<file path="config.mk">
export PLATFORM = asap7
export DESIGN_NAME = escalonador_gray
export DESIGN_NICKNAME = d
export VERILOG_FILES = /design/src/rtl/escalonador_gray_pkg.sv /design/src/rtl/gray_para_binario.sv /design/src/rtl/escalonador_gray.sv
export SDC_FILE = /design/constraint.sdc
export NUM_CORES = 1
export LEC_CHECK = 0
export BUFFER_PORTS_ARGS = -buffer_cell BUFx4_ASAP7_75t_R
export CAP_MARGIN = 10
export CORE_UTILIZATION = 50
export CORNER = TC
export DETAILED_ROUTE_END_ITERATION = 16
export PLACE_DENSITY_LB_ADDON = 0.2
export SYNTH_ARGS = -nofsm -noshare
export SYNTH_HDL_FRONTEND = slang
export SYNTH_SLANG_ARGS = --single-unit
</file>
<file path="constraint.sdc">
# times in ps, capacitances in fF
create_clock -name clk -period 400 [get_ports clk]
set_input_delay 60 -clock clk [delete_from_list [all_inputs] [get_ports clk]]
set_output_delay 60 -clock clk [all_outputs]
set_load 5 [all_outputs]
</file>
<file path="src/rtl/escalonador_gray_pkg.sv">
// Shared types and helpers for the round-robin Gray-to-binary scheduler.
package escalonador_gray_pkg;

    localparam int unsigned GRAY_W = 8;

    typedef enum logic {
        StEmpty,
        StFull
    } out_state_e;

    // Index after idx in a ring of n requesters.
    function automatic int unsigned next_rr(input int unsigned idx, input int unsigned n);
        return (idx + 1 >= n) ? 0 : idx + 1;
    endfunction

endpackage

</file>
<file path="src/rtl/gray_para_binario.sv">
// 8-bit Gray-to-binary converter (purely combinational).
module gray_para_binario
    import escalonador_gray_pkg::*;
(
    input  logic [GRAY_W-1:0] gray,
    output logic [GRAY_W-1:0] bin
);

    // Each binary bit is the XOR of all Gray bits at and above its position.
    always_comb begin
        bin = '0;
        for (int i = 0; i < GRAY_W; i++) begin
            bin[i] = ^(gray >> i);
        end
    end

endmodule

</file>
<file path="src/rtl/escalonador_gray.sv">
// Round-robin scheduler sharing one Gray converter among NUM_REQ requesters,
// with a single-entry valid/ready output register and a conversion counter.
module escalonador_gray
    import escalonador_gray_pkg::*;
#(
    parameter int unsigned NUM_REQ = 4,
    parameter int unsigned ID_W    = 2,
    parameter int unsigned CNT_W   = 16
) (
    input  logic                      clk,
    input  logic                      rst,
    input  logic [NUM_REQ-1:0]        req_valid,
    input  logic [GRAY_W*NUM_REQ-1:0] req_gray,
    output logic [NUM_REQ-1:0]        req_ready,
    output logic                      out_valid,
    input  logic                      out_ready,
    output logic [GRAY_W-1:0]         out_bin,
    output logic [ID_W-1:0]           out_id,
    output logic [CNT_W-1:0]          conv_count
);

    out_state_e           state_q;
    logic [ID_W-1:0]      ptr_q;
    logic                 can_accept;
    logic                 grant_valid;
    logic [ID_W-1:0]      grant_idx;
    logic [NUM_REQ-1:0]   grant_onehot;
    logic [GRAY_W-1:0]    gray_sel;
    logic [GRAY_W-1:0]    bin_conv;
    logic                 accept;
    int unsigned          idx;

    assign can_accept = (state_q == StEmpty) || out_ready;
    assign out_valid  = (state_q == StFull);

    // First valid requester at or after ptr_q, wrapping; the mux follows the grant.
    always_comb begin
        grant_valid  = 1'b0;
        grant_idx    = '0;
        grant_onehot = '0;
        gray_sel     = '0;
        idx          = 0;
        for (int unsigned k = 0; k < NUM_REQ; k++) begin
            idx = 32'(ptr_q) + k;
            if (idx >= NUM_REQ) begin
                idx = idx - NUM_REQ;
            end
            if (!grant_valid && req_valid[idx]) begin
                grant_valid       = 1'b1;
                grant_idx         = ID_W'(idx);
                grant_onehot[idx] = 1'b1;
                gray_sel          = req_gray[idx*GRAY_W +: GRAY_W];
            end
        end
    end

    assign accept    = grant_valid && can_accept && !rst;
    assign req_ready = accept ? grant_onehot : '0;

    gray_para_binario u_conv (
        .gray (gray_sel),
        .bin  (bin_conv)
    );

    always_ff @(posedge clk) begin
        if (rst) begin
            state_q    <= StEmpty;
            ptr_q      <= '0;
            out_bin    <= '0;
            out_id     <= '0;
            conv_count <= '0;
        end else if (accept) begin
            state_q    <= StFull;
            out_bin    <= bin_conv;
            out_id     <= grant_idx;
            ptr_q      <= ID_W'(next_rr(32'(grant_idx), NUM_REQ));
            conv_count <= conv_count + CNT_W'(1);
        end else if (state_q == StFull && out_ready) begin
            state_q <= StEmpty;
        end
    end

endmodule

</file>
==> impl_metrics.tcl <==
set metrics [dict create \
    worstPathRequired_ps 439 \
    ir_worst_vdd_mv 2.90 \
    cts-buffers-inserted 5 \
    design.core.area_um2 76.0 \
    drt-wirelength-per-cell_um 1.67 \
    layout-area-overhead-vs-synth_pct 37.7 \
    hpwl_um 721 \
    synth_cell_types 35 \
    clock_latency_on_the_worst_skew_pair_ps 50 \
    timing.slew.headroom_pct 82.0 \
    worst_setup_path_end_kind "flip-flop" \
    cts.root.buffer_cell "BUFx2" \
    failed_checks "negative setup slack" \
    placed_cells_incl_taps 522 \
    outcome "complete, but fails checks" \
    grt_util_m3_pct 18.4 \
    grt_most_used_layer "M2" \
    worst_slack_ps -16.3 \
    worstPathMaxFanout 5 \
    die_area_um2 117 \
    syn_nets 396 \
    cp_common_cell "XNOR2x2" \
    cts_tree "done" \
    final_cell_count_no_fill 545 \
    final_antenna_net_count 0 \
    synth.ff_latch_count 29 \
    finalWeightedCongestion 0.527 \
    avgSynthCellArea_um2 0.109 \
    power_density_normalized_to_cell_area_nw_per_um2 8550 \
    die_height_um 10.8 \
    clock_tree.htree_level_count 2 \
    holdBufCountCts 0 \
    setup.worst_path.class "flip-flop to flip-flop" \
    crit_arrival_ps 456 \
    power.leakage_nw 54.8 \
    grtUsagem2_pct 22.4 \
    cts.sinks 29 \
    number_of_detailed_route_iterations_in_the_first_pass 4 \
    grt_pass1_wl_mm 1.53 \
    fraction_of_final_layout_cells_sized_beyond_drive_strength_1_pct 54.3 \
    initial_core_util_pct 51.3 \
    drt_drc_violations_left 0 \
    buffer_levels_on_the_longest_clock_path 2 \
    final.fill_count 421 \
    timing.reg2reg.worst_path_depth 11 \
    final-max-slew-violation-count 0 \
    highest_delay_cell_along_the_critical_path "DFFHQNx2" \
    drtIter0Drc 97 \
    period_share_pct 104 \
    clk_pin_slew_worst_paths_ps 30 \
    max_freq_mhz 2400 \
    crit_path_max_incr_delay_ps 78 \
    drt-total-wl_um 911 \
    vias_per_cell 6.77 \
    global_route.usage.total_pct 9.48 \
    die_w_um 10.8 \
    first_global_vias 3479 \
    final-hold-violation-count 0 \
    synthCells 357 \
    rsz0062_at_grt "true" \
    setup-violations-final 7 \
    yosysWarningCount 1 \
    tns_ps -62.0 \
    final.setup_skew_ps 4.58 \
    ys_seq_area_share_pct 21.7 \
    timing.hold.worst.class "input port to flip-flop" \
    min_period_ps 416 \
    route.vias.total 3692 \
    antenna_cells 0 \
    drv_cap 0 \
    synth.cell_area_um2 39.0 \
    worstPathCellList "BUFx2 > BUFx3 > AND4x1 > OA21x2 > OA21x2 > OR4x1 > XOR2x2 > XNOR2x2 > XNOR2x2 > XNOR2x2 > OAI21x1" \
    crit_path_start_kind "flip-flop" \
    tightest_slew_ps 57.6 \
    port_buf_inserts 69 \
    timing.hold.worst_path_depth 3 \
    floorplan.rows 32 \
    ioPinCount 70 \
    grt_remaining_overflow 0 \
    use_m4_pct 2.37 \
    fin_nets 519 \
    p_total_w 0.000460 \
    maximum_number_of_pins_on_one_net_before_global_route_repair 23 \
]
==> sequential cells by signal (all words and copies together), names as in the netlist <==
register,flops
conv_count,16
out_bin,8
out_id,2
out_valid,1
ptr_q,2
==> power breakdown <==
| part | total, W | internal, W | switching, W |
|---|---|---|---|
| sequential | 0.000111 | 0.000105 | 0.00000591 |
| clock | 0.0000658 | 0.0000359 | 0.0000298 |
| combinational | 0.000283 | 0.000162 | 0.000121 |
==> metrics by stage <==
stage | instance area [um2] | hold slack (ps) | util, % | setup WS, ps
after global placement | 51.0 | 63.1 | 67.0 | -18.4
after floorplan | 39.4 | 61.3 | - | -10.3
after global routing | 53.7 | 43.4 | 70.7 | -24.3
after detailed placement | 51.0 | 63.2 | 67.0 | -22.5
final | 53.7 | 46.9 | 70.7 | -16.3
after CTS | 53.4 | 45.8 | 70.2 | -15.2
==> cell type report <==
| type | instances | area (um2) | share of cell area (%) |
|---|---|---|---|
| Clock buffer | 8 | 0.846 | 1.57 |
| Inverter | 42 | 1.97 | 3.66 |
| Multi-Input combinational cell | 264 | 27.1 | 50.4 |
| Sequential cell | 29 | 8.47 | 15.8 |
| Tap cell | 64 | 1.87 | 3.47 |
| Timing Repair Buffer | 137 | 13.4 | 25.0 |
| Timing Repair inverter | 1 | 0.0875 | 0.163 |
==> worst paths after layout <==
check / from / to / slack [ps]
hold reg to reg: out_bin[0]$_SDFFE_PP0P_ / out_bin[0]$_SDFFE_PP0P_ / 62
hold / removal: out_ready / out_valid$_SDFFE_PP0P_ / 47
setup reg to reg: ptr_q[0]$_SDFFE_PP0P_ / out_bin[0]$_SDFFE_PP0P_ / -16
setup / recovery: ptr_q[0]$_SDFFE_PP0P_ / out_bin[0]$_SDFFE_PP0P_ / -16
==> routing by layer <==
metal / wire, um / share of wire (%) / vias up
M6: 0 / 0 / 0
M7: 0 / 0 / -
M3: 421 / 46 / 250
M1: - / - / 1486
M4: 101 / 11 / 34
M5: 33 / 3.6 / 0
M2: 354 / 39 / 1922
==> worst max-delay path, delay by kind of cell, from the launching register on <==
kind | cells | cell delay (ps)
AOI/OAI and AO/OA | 3 | 68
xor gates and xnor gates | 4 | 145
buffers and inverters | 2 | 56
DFF | 1 | 78
and+or+nand+nor | 2 | 57
==> cell usage after synthesis, drive strengths merged <==
cell	n	share of area, %
BUF	22	4.6
NOR2	8	1.9
AND3	21	4.7
AO22	6	2.0
AO32	3	0.90
AND4	6	1.6
INV	42	4.8
XOR2	4	1.6
AO222	2	0.90
OAI21	8	2.4
OR4	7	1.8
AOI221	1	0.52
AOI211	3	1.3
XNOR2	11	4.6
OA21	22	5.8
OA211	12	3.6
OR5	2	0.60
DFFHQN	29	22
AND2	45	10
AO221	5	1.9
AO21	49	11
OA22	1	0.37
NOR3	1	0.41
OR2	9	2.0
OR3	17	3.8
NAND2	18	4.0
AOI21	2	0.60
OA222	1	0.45
==> kinds of logic after synthesis <==
group                  Yosys count  share of synthesized area [%]
AND/OR/NAND/NOR                134                           31.0
XOR/XNOR                        15                           6.20
AO/OA/AOI/OAI                  115                           31.7
buffers and inverters           64                           9.41
flip-flops                      29                           21.7
==> repair_timing <==
item | in CTS | in global routing
pin swaps | 7 | 5
resized for setup | 16 | 2
cloned | 2 | 1
endpoints found under the setup margin | 7 | 7
setup buffers | 9 | 3
==> layout by cell type (no fill, tap or decap), types with 2 or more instances in the layout <==
cell type,Yosys,routed
AND2x2,45,45
AOI211x1,3,3
BUFx2,17,7
OA211x2,12,12
AO221x1,5,5
OR4x1,7,7
INVx2,1,2
AND4x1,6,6
XOR2x2,4,4
OR5x1,2,2
AO21x1,49,49
BUFx10,0,2
BUFx6f,2,8
AOI21x1,2,2
BUFx3,3,61
OR3x1,17,17
AO222x2,2,2
XNOR2x2,10,10
INVx1,40,38
OAI21x1,8,8
AO22x1,6,6
NOR2x1,7,7
NAND2x1,18,17
BUFx4,0,66
OA21x2,22,22
DFFHQNx1,29,28
OR2x2,9,9
AND3x1,20,19
AO32x1,3,3
(Power assumes the default switching activity.)
